===== src/rtl/spindle_spike_gen.sv =====
// Rate-coded spike generator: converts an IEEE-754 firing rate to a saturated
// integer and integrates it per tick in a phase accumulator with optional refractory.
module spindle_spike_gen #(
    parameter int unsigned THRESH        = 1000,
    parameter int unsigned REFRACT_TICKS = 0
) (
    input  logic        clk,
    input  logic        reset,
    input  logic [31:0] rate,
    input  logic        rate_valid,
    input  logic        tick,
    input  logic        en,
    output logic        spike,
    output logic [31:0] spike_count,
    output logic [16:0] rate_int
);

    localparam logic [32:0] THRESH_W  = 33'(THRESH);
    localparam logic [31:0] RESID_MAX = 32'(THRESH - 1);
    localparam logic [7:0]  REFR_W    = 8'(REFRACT_TICKS);

    logic [16:0] rate_q, rate_d;
    logic [31:0] acc_q, acc_d;
    logic [7:0]  refr_cnt_q, refr_cnt_d;
    logic [31:0] count_q, count_d;
    logic        spike_q, spike_d;

    logic [7:0]  exp_f;
    logic [23:0] mant;
    logic [4:0]  shamt;
    logic [16:0] conv;

    // Float to saturated integer; in-range exponents give shifts of 7..23.
    always_comb begin
        exp_f = rate[30:23];
        mant  = {1'b1, rate[22:0]};
        shamt = 5'(8'd150 - exp_f);
        conv  = 17'(mant >> shamt);
        if (rate[31] || exp_f < 8'd127) begin
            conv = '0;
        end else if (exp_f >= 8'd144) begin
            conv = '1;
        end
    end

    logic [32:0] sum;
    logic [32:0] resid;

    always_comb begin
        sum        = {1'b0, acc_q} + {16'b0, rate_q};
        resid      = sum - THRESH_W;
        rate_d     = rate_valid ? conv : rate_q;
        acc_d      = acc_q;
        refr_cnt_d = refr_cnt_q;
        count_d    = count_q;
        spike_d    = 1'b0;
        if (tick && en) begin
            if (refr_cnt_q != 8'd0) begin
                refr_cnt_d = refr_cnt_q - 8'd1;
            end else if (sum >= THRESH_W) begin
                spike_d    = 1'b1;
                count_d    = count_q + 32'd1;
                refr_cnt_d = REFR_W;
                // Residue clamp keeps acc below THRESH so one tick yields at most one spike.
                acc_d      = (resid >= {1'b0, RESID_MAX}) ? RESID_MAX : resid[31:0];
            end else begin
                acc_d = sum[31:0];
            end
        end
    end

    always_ff @(posedge clk) begin
        if (reset) begin
            rate_q     <= '0;
            acc_q      <= '0;
            refr_cnt_q <= '0;
            count_q    <= '0;
            spike_q    <= 1'b0;
        end else begin
            rate_q     <= rate_d;
            acc_q      <= acc_d;
            refr_cnt_q <= refr_cnt_d;
            count_q    <= count_d;
            spike_q    <= spike_d;
        end
    end

    assign spike       = spike_q;
    assign spike_count = count_q;
    assign rate_int    = rate_q;

endmodule


===== config.mk =====
export PLATFORM = ihp-sg13g2
export DESIGN_NAME = spindle_spike_gen
export DESIGN_NICKNAME = d
export VERILOG_FILES = /design/src/rtl/spindle_spike_gen.sv
export SDC_FILE = /design/constraint.sdc
export NUM_CORES = 1
export LEC_CHECK = 0
export ABC_AREA = 1
export BUFFER_PORTS_ARGS = -buffer_cell sg13g2_buf_2
export CORE_ASPECT_RATIO = 0.5
export CORE_MARGIN = 22
export CORE_UTILIZATION = 58
export DETAILED_ROUTE_END_ITERATION = 16
export PLACE_DENSITY_LB_ADDON = 0.15
export SETUP_SLACK_MARGIN = 0.1
export SYNTH_ARGS = -nofsm -noshare
export SYNTH_HDL_FRONTEND = slang
export SYNTH_SLANG_ARGS = --single-unit

===== constraint.sdc =====
create_clock -name clk -period 2.8 [get_ports clk]
set_clock_uncertainty 0.05 [all_clocks]
set_input_delay 0.84 -clock clk [delete_from_list [all_inputs] [get_ports clk]]
set_output_delay 0.84 -clock clk [all_outputs]
set_load 0.05 [all_outputs]

==> flow_summary.json, run 1 <==
{
  "yosysSeqAreaShare": 0.3538,
  "postRouteAntennaNets": 0,
  "hold_class": "register to register",
  "num_vias": 5394,
  "hold_violations": 0,
  "clk_pin_slew_ps": 30,
  "netlist_area_um2": 9417,
  "violations": "max-fanout violations",
  "clock_sinks": 68,
  "die_area_um2": 30070,
  "drv_slew": 0,
  "final_cells": 977,
  "layout_min_cycle_time_ps": 2456,
  "arrival_ps": 2580,
  "hpwlAfterDp_um": 15480,
  "tns_ps": 0,
  "path_max_fanout": 8,
  "clockBufferDepth": 2,
  "rsz0062_at_grt": "no",
  "max_slew_margin": 0.8144,
  "p_per_area_nw_per_um2": 251.0,
  "tightestPinTransition_ps": 465.4,
  "port_buffers": 86,
  "tap_cells": 0,
  "synth_warnings": 1,
  "layout_commonest_cell": "nand2_1",
  "clock_latency_ps": 290,
  "path_class": "register to register",
  "hold_buffers": 0,
  "fillerInstances": 763,
  "drv_fanout": 1,
  "wl_metal3_um": 7669,
  "gp_congestion": 0.5254,
  "rows": 23,
  "cts_root_buffer": "buf_8",
  "drt-vias-per-instance": 5.521,
  "die_w_um": 224.2,
  "yosysTopAreaCellShare": 0.3538,
  "dp.cells": 946,
  "ios": 87,
  "antenna_found_initial": 0,
  "overflow": 0,
  "cp.required_ps": 2920,
  "drt-metal2-wl_um": 11050,
  "start_util": 0.6017,
  "layout-drive-gt1-share": 0.1505,
  "grt_pass1_vias": 5192,
  "ys_ff_latch": 68,
  "drt_iter0_drc": 344,
  "die_h_um": 134.1,
  "status": "complete, but fails checks",
  "yosys-top-cells-area": "dfrbpq_1 35%, nand2_1 13%, a21oi_1 9.0%, o21ai_1 6.3%, nor2_1 5.2%",
  "p_leak_nw": 315.2,
  "period_share": 0.8770,
  "critPathCaptureType": "register",
  "syn-instance-count": 776,
  "grt_max_degree": 17,
  "nets": 1004,
  "drtPass1Iterations": 4,
  "multi_input_area_um2": 5338,
  "fmaxAchievable_mhz": 407.2,
  "regArea_um2": 3331,
  "grt_usage": 0.08663,
  "setup_viol": 0,
  "n_antenna_cell": 0,
  "cts_tree": "built",
  "worstSetupStartpointType": "register",
  "ir_drop_uv": 6331,
  "maxCapViolCount": 0,
  "final_cell_mix": "163 x nand2_1, 100 x inv_1, 93 x a21oi_1",
  "synth_area_per_cell_um2": 12.13,
  "h-tree-depth": 4,
  "wire_per_inst_um": 19.79,
  "yosys.area.top_type": "dfrbpq_1",
  "wl_metal4_um": 618,
  "drc_errors": 0,
  "area_growth_pct": 23.37,
  "routed_wl_um": 19340,
  "grt_pass1_wl_um": 31380,
  "synth_cell_types": 33,
  "core_area_um2": 15650,
  "cts_made_buffers": 17
}
[critical path, stage by stage (launching register included)]
cell	delay [ps]
dfrbpq_1	230
nand2_2	90
o21ai_1	150
nand2_1	70
nand2_1	50
nand3_1	120
nand2_2	60
nand2_1	60
xnor2_1	160
nand2_2	110
nor2_2	100
nand3_1	170
nand2_1	60
nor2_1	40
nand2_1	40
nor2_2	40
nand3_1	80
buf_4	140
nand3_1	90
buf_4	100
nor2b_2	80
nand2_1	80
nand2b_1	50
nor2b_1	90
[synth_stat cells, drive strengths merged]
| cell type | instances |
|---|---|
| o21ai | 65 |
| nand2 | 176 |
| nor2 | 75 |
| and2 | 3 |
| nand2b | 26 |
| nor3 | 35 |
| or2 | 7 |
| a21oi | 95 |
| nand3b | 3 |
| xor2 | 8 |
| dfrbpq | 68 |
| inv | 92 |
| xnor2 | 15 |
| nor4 | 2 |
| nand4 | 5 |
| mux2 | 10 |
| a22oi | 5 |
| a21o | 6 |
| nand3 | 34 |
| and3 | 8 |
| buf | 26 |
| tiehi | 1 |
| nor2b | 11 |
[final timing paths]
path / start / end / slack [ps] / cells after the start
worst max register to register: rate_int[0] / spike_count[31] / 340 / 23
worst max-delay path: rate_int[0] / spike_count[31] / 340 / 23
worst min register to register: spike_count[27] / spike_count[27] / 250 / 2
worst min-delay path: spike_count[27] / spike_count[27] / 250 / 2
[sequential cells by signal, indices dropped and copies added (netlist names)]
| name | cells |
|---|---|
| spike_count | 32 |
| refr_cnt_q | 8 |
| spike | 1 |
| acc_q | 10 |
| rate_int | 17 |
[final cells by class]
cell class,instances,share of cell area
flip-flops and latches,68,0.2867
clock inverters,12,0.005622
clock buffers,17,0.06450
repair buffers,131,0.09714
multi-input cells,589,0.4595
inverters,92,0.04404
tie cells,68,0.04248
[per-layer routing]
metal   track usage  share of wire  vias up
Metal3       0.1211           0.40      130
Metal2       0.2408           0.57     2361
Metal4     0.001212          0.032        0
Metal1            -              -     2903
Metal5            0              0        -
[repair_timing]
action | in CTS | in global routing
setup endpoints to repair | 0 | 21
setup buffers | 0 | 2
gates resized for setup | 0 | 2
[logic make-up after synthesis]
kind of cell | synth area share
buf+inv | 0.07861
xor+xnor | 0.03545
simple gates | 0.3430
mux | 0.01927
flops | 0.3538
other cells | 0.0007707
compound gates | 0.1692
[where the power goes]
| part | total (mW) | internal (mW) | switching (mW) |
|---|---|---|---|
| clock | 1.23 | 0.866 | 0.360 |
| sequential | 1.35 | 1.34 | 0.0130 |
| combinational | 0.337 | 0.120 | 0.217 |
| total | 2.92 | 2.33 | 0.590 |
[metrics by stage]
stage	area, um^2	power (mW)	utilization	worst slack [ps]	hold WS [ps]
floorplan	9903	1.604	-	521.7	236.5
global placement	10770	1.685	0.6885	371.3	232.4
detailed placement	10770	1.692	0.6885	313.9	243.3
CTS	11590	2.924	0.7405	253.7	250.9
global route	11620	3.011	0.7424	114.3	262.3
finish	11620	2.916	0.7424	344.4	246.8
No activity file was read; power rests on OpenSTA's default activity.
==> run 2: changes to the inputs <==
CTS_BUF_LIST = sg13g2_buf_16   (was unset)
==> run 2 against run 1 <==
The run still ends with max-fanout violations unresolved. Final cell count is the same. Via count is essentially flat. Non-clock buffer count is the same. Highest routed layer unchanged.
==> flow_summary.json, run 2 (same netlist as run 1, synthesis figures left out) <==
{
  "cp.required_ps": 2840,
  "cts_made_buffers": 17,
  "slowest_stage": "dfrbpq_1",
  "arrival_ps": 2490,
  "rows": 23,
  "drtPass1Iterations": 4,
  "nets": 1004,
  "area_growth_pct": 23.60,
  "antenna_found_initial": 0,
  "fmaxAchievable_mhz": 408.9,
  "layout_commonest_cell": "nand2_1",
  "ir_drop_uv": 6293,
  "status": "complete, but fails checks",
  "path_class": "register to register",
  "p_per_area_nw_per_um2": 252.6,
  "fillerInstances": 761,
  "p_leak_nw": 314.7,
  "design_power_total_mw": 2.940,
  "drv_fanout": 1,
  "whs_ps": 244.7,
  "hold_violations": 0,
  "grt_max_degree": 17,
  "cp_common_cell": "nand2_1",
  "ff2ff_path_depth": 23,
  "drt_iter0_drc": 370,
  "final_area_um2": 11640,
  "ios": 87,
  "layout_min_cycle_time_ps": 2446,
  "largest_reg_flops": 32,
  "drv_slew": 0,
  "clock_sinks": 68,
  "tns_ps": 0,
  "hpwlAfterDp_um": 15480,
  "worstSetupStartpointType": "register",
  "final_cell_mix": "163 x nand2_1, 100 x inv_1, 93 x a21oi_1",
  "timing.rr.end": "spike_count[31]",
  "drt-vias-per-instance": 5.520,
  "violations": "max-fanout violations",
  "hold_class": "register to register",
  "endpoint": "spike_count[31]",
  "grt_pass1_wl_um": 31370,
  "startpoint": "rate_int[0]",
  "wire_per_inst_um": 19.76,
  "postRouteAntennaNets": 0,
  "gp_congestion": 0.5254,
  "max_stage_delay_ps": 230,
  "die_h_um": 134.1,
  "drc_errors": 0,
  "clock_latency_ps": 210,
  "period_share": 0.8735,
  "num_vias": 5393,
  "die_w_um": 224.2,
  "clockBufferDepth": 2,
  "grt_pass1_vias": 5196,
  "ff2ff_setup_slack_ps": 350,
  "die_area_um2": 30070,
  "crit_chain": "nand2_2 > o21ai_1 > nand2_1 > nand2_1 > nand3_1 > nand2_2 > nand2_1 > xnor2_1 > nand2_2 > nor2_2 > nand3_1 > nand2_1 > nor2_1 > nand2_1 > nor2_2 > nand3_1 > buf_4 > nand3_1 > buf_4 > nor2b_2 > nand2_1 > nand2b_1 > nor2b_1",
  "overflow": 0,
  "critPathCaptureType": "register",
  "n_antenna_cell": 0,
  "start_util": 0.6017,
  "layout-drive-gt1-share": 0.1505,
  "r2r-start": "rate_int[0]",
  "path_max_fanout": 8,
  "routed_wl_um": 19300,
  "placement.cell_area_um2": 10770,
  "tap_cells": 0,
  "h-tree-depth": 4,
  "cts_root_buffer": "buf_16",
  "tightestPinTransition_ps": 463.3,
  "grt_usage": 0.08663,
  "setup_viol": 0,
  "maxCapViolCount": 0,
  "cts_tree": "built",
  "port_buffers": 86,
  "max_slew_margin": 0.8152,
  "clk_pin_slew_ps": 20,
  "rsz0062_at_grt": "no",
  "core_area_um2": 15650
}
[run 2: cell count changes in the layout (fill, tap and decap cells not counted)]
| cell | before | now |
|---|---|---|
| buf_8 | 1 | 0 |
| buf_16 | 16 | 17 |
[run 2: routing by layer]
layer   up-vias  track usage  wire, um
Metal2     2357       0.2400     10980
Metal1     2904            -         -
Metal4        0     0.001212       637
Metal3      132       0.1217      7687
Metal5        -            0         0
[run 2: through the flow]
stage                     utilization  worst slack (ps)  instances
after floorplan                     -             521.7        843
after global placement         0.6885             371.3        946
after detailed placement       0.6885             313.9        946
after CTS                      0.7419             255.5        975
after global routing           0.7438             116.8        977
final                          0.7438             354.3        977
[run 2: report_power, final]
group          switching [mW]  internal [mW]
clock                   0.361          0.887
sequential             0.0129           1.34
combinational           0.217          0.120
total                   0.591           2.35
[run 2: layout make-up]
cell class              instances  area (um^2)  area share
multi-input cells             589         5338      0.4586
inverters                      92        511.7     0.04396
flip-flops and latches         68         3331      0.2862
repair buffers                131         1129     0.09696
clock buffers                  17        771.1     0.06625
tie cells                      68        493.5     0.04240
clock inverters                12        65.32    0.005612
[run 2: how the worst min path moves through the flow]
stage / start / end / cells after the start
after global placement: spike_count[4] / spike_count[4] / 2
after global routing: spike_count[27] / spike_count[27] / 2
after detailed placement: spike_count[27] / spike_count[27] / 2
final: spike_count[27] / spike_count[27] / 2
after floorplan: refr_cnt_q[7] / refr_cnt_q[7] / 2
after CTS: spike_count[27] / spike_count[27] / 2
[run 2: timing repair]
action,CTS,global route
endpoints found under the setup margin,0,21
hold buffers,0,0
gates resized for setup,0,2
setup buffers,0,2
hold endpoints to repair,0,0
[run 2: worst max-delay path: cells and delay by family (launching register included)]
kind	cells	cell delay, ps
DFF	1	230
buffers and inverters	2	240
and+or+nand+nor	19	1460
AOI/OAI and AO/OA	1	150
xor gates and xnor gates	1	160
==> run 3: changes to the inputs <==
CORE_MARGIN = 20   (was 22)
==> run 3 against run 2 <==
The run still ends with max-fanout violations unresolved. Sequential share of layout area fell by 0.20 points. Utilization rose by 0.61 points. Cell area increased by 0.83%. Largest cell class unchanged. Highest routed layer unchanged.
==> flow_summary.json, run 3 (same netlist as run 1, synthesis figures left out) <==
{
  "final_cells": 992,
  "core_area_um2": 15650,
  "cts_root_buffer": "buf_16",
  "ios": 87,
  "p_per_area_nw_per_um2": 250.4,
  "overflow": 0,
  "hold_buffers": 0,
  "status": "complete, but fails checks",
  "drv_fanout": 1,
  "cts_made_buffers": 17,
  "die_area_um2": 28650,
  "drt_iter0_drc": 350,
  "layout_min_cycle_time_ps": 2478,
  "final_cell_mix": "163 x nand2_1, 100 x inv_1, 93 x a21oi_1",
  "h-tree-depth": 4,
  "routed_wl_um": 19530,
  "gp_congestion": 0.5231,
  "hold_violations": 0,
  "die_w_um": 220.2,
  "maxCapViolCount": 0,
  "layout_commonest_cell": "nand2_1",
  "cp_common_cell": "nand2_1",
  "grt_max_degree": 17,
  "critPathCaptureType": "register",
  "cts_tree": "built",
  "clockBufferDepth": 2,
  "rsz0062_at_grt": "yes",
  "dp.cells": 949,
  "wl_metal3_um": 7703,
  "worstSetupStartpointType": "register",
  "tightestPinTransition_ps": 348.0,
  "startpoint": "acc_q[0]",
  "timing.rr.end": "acc_q[4]",
  "postRouteAntennaNets": 0,
  "max_stage_delay_ps": 210,
  "crit_chain": "nand2_2 > o21ai_1 > nand2_1 > nand2_1 > nand3_1 > nand2_2 > nand3_1 > nand2_2 > nand3_1 > nand2_2 > nand2_1 > nand2_1 > nand2_1 > nor2_1 > nand2_1 > nor2_2 > nand3_1 > buf_2 > buf_1 > buf_1 > nand2b_1 > nand2_1 > nand2_1 > a21oi_1",
  "endpoint": "acc_q[4]",
  "violations": "max-fanout violations",
  "start_util": 0.6017,
  "port_buffers": 86,
  "path_buf_inv": 3,
  "grt_pass1_vias": 5179,
  "grt_pass1_wl_um": 30920,
  "drtPass1Iterations": 4,
  "period_share": 0.8848,
  "ir_drop_uv": 2649,
  "top_usage_layer": "Metal2",
  "grt_use_metal2": 0.2413,
  "drv_slew": 0,
  "path_max_fanout": 6,
  "hpwlAfterDp_um": 15370,
  "num_vias": 5515,
  "wl_metal4_um": 833,
  "p_sw_mw": 0.5864,
  "crit_family": "simple AND/OR/NAND/NOR gates",
  "use_metal4": 0,
  "wire_per_inst_um": 19.69,
  "whs_ps": 256.6,
  "ff2ff_path_depth": 24,
  "arrival_ps": 2500,
  "r2r-start": "acc_q[0]",
  "p_int_mw": 2.352,
  "cp.required_ps": 2820,
  "fmaxAchievable_mhz": 403.6,
  "drt-vias-per-instance": 5.559,
  "p_leak_nw": 306.8,
  "n_antenna_cell": 0,
  "largest_reg_flops": 32,
  "ff2ff_setup_slack_ps": 320,
  "clock_power_share": 0.424,
  "antenna_found_initial": 0,
  "nets": 1019,
  "clock_latency_ps": 210,
  "area_growth_pct": 24.62,
  "rows": 23,
  "slowest_stage": "dfrbpq_1",
  "grt_usage": 0.08890,
  "tap_cells": 0,
  "combPwrFrac": 0.115,
  "p_seq_frac": 0.461,
  "hold_class": "register to register",
  "max_slew_margin": 0.8612,
  "clock_sinks": 68,
  "path_class": "register to register",
  "clk_pin_slew_ps": 20,
  "cp_num_cells": 24,
  "metal3_usage": 0.1271,
  "drt-metal2-wl_um": 10990,
  "setup_viol": 0,
  "power_switching_share": 0.1996,
  "design_power_total_mw": 2.939,
  "layout-drive-gt1-share": 0.1472,
  "drc_errors": 0,
  "die_h_um": 130.1,
  "tns_ps": 0
}
[run 3: per-layer routing]
layer	up-vias	share of wire
Metal1	2938	-
Metal2	2382	0.56
Metal3	195	0.39
Metal4	0	0.043
Metal5	-	0
[run 3: worst min-delay path by stage]
stage | from | end | slack (ps) | cells after the start
floorplan | refr_cnt_q[7] | refr_cnt_q[7] | 240 | 2
global placement | spike_count[4] | spike_count[4] | 240 | 2
detailed placement | spike_count[4] | spike_count[4] | 250 | 2
CTS | spike_count[4] | spike_count[4] | 260 | 2
global route | refr_cnt_q[7] | refr_cnt_q[7] | 280 | 2
finish | spike_count[4] | spike_count[4] | 260 | 2
[run 3: stage by stage]
step,area [um^2],setup WS (ps),utilization
finish,11740,322.4,0.7499
detailed placement,10790,291.4,0.6895
global route,11740,89.43,0.7499
CTS,11630,260.1,0.7430
global placement,10790,357.6,0.6895
floorplan,9903,521.7,-
[run 3: cell type report]
type	instances	area, um^2
Timing Repair Buffer	146	1221
Inverter	92	511.7
Clock buffer	17	771.1
Clock inverter	12	65.32
Fill cell	776	3914
Sequential cell	68	3335
Tie cell	68	493.5
Multi-Input combinational cell	589	5338
[run 3: what timing repair did]
action	CTS	global route
setup buffers	0	14
hold endpoints to repair	0	0
endpoints found under the setup margin	0	27
gates resized for setup	0	4
[run 3: power by group through the flow]
stage	clock network [mW]	logic (mW)	registers (mW)
2_1_floorplan	0	0.228	1.38
3_3_place_gp	0	0.321	1.36
3_5_place_dp	0	0.325	1.36
4_1_cts	1.26	0.327	1.35
5_1_grt	1.29	0.377	1.36
6_report	1.24	0.339	1.35
[run 3: worst min-delay path, stage by stage, from the launching register on]
cell and delay, ps:
dfrbpq_1 190, a21oi_1 50, nor3_1 30
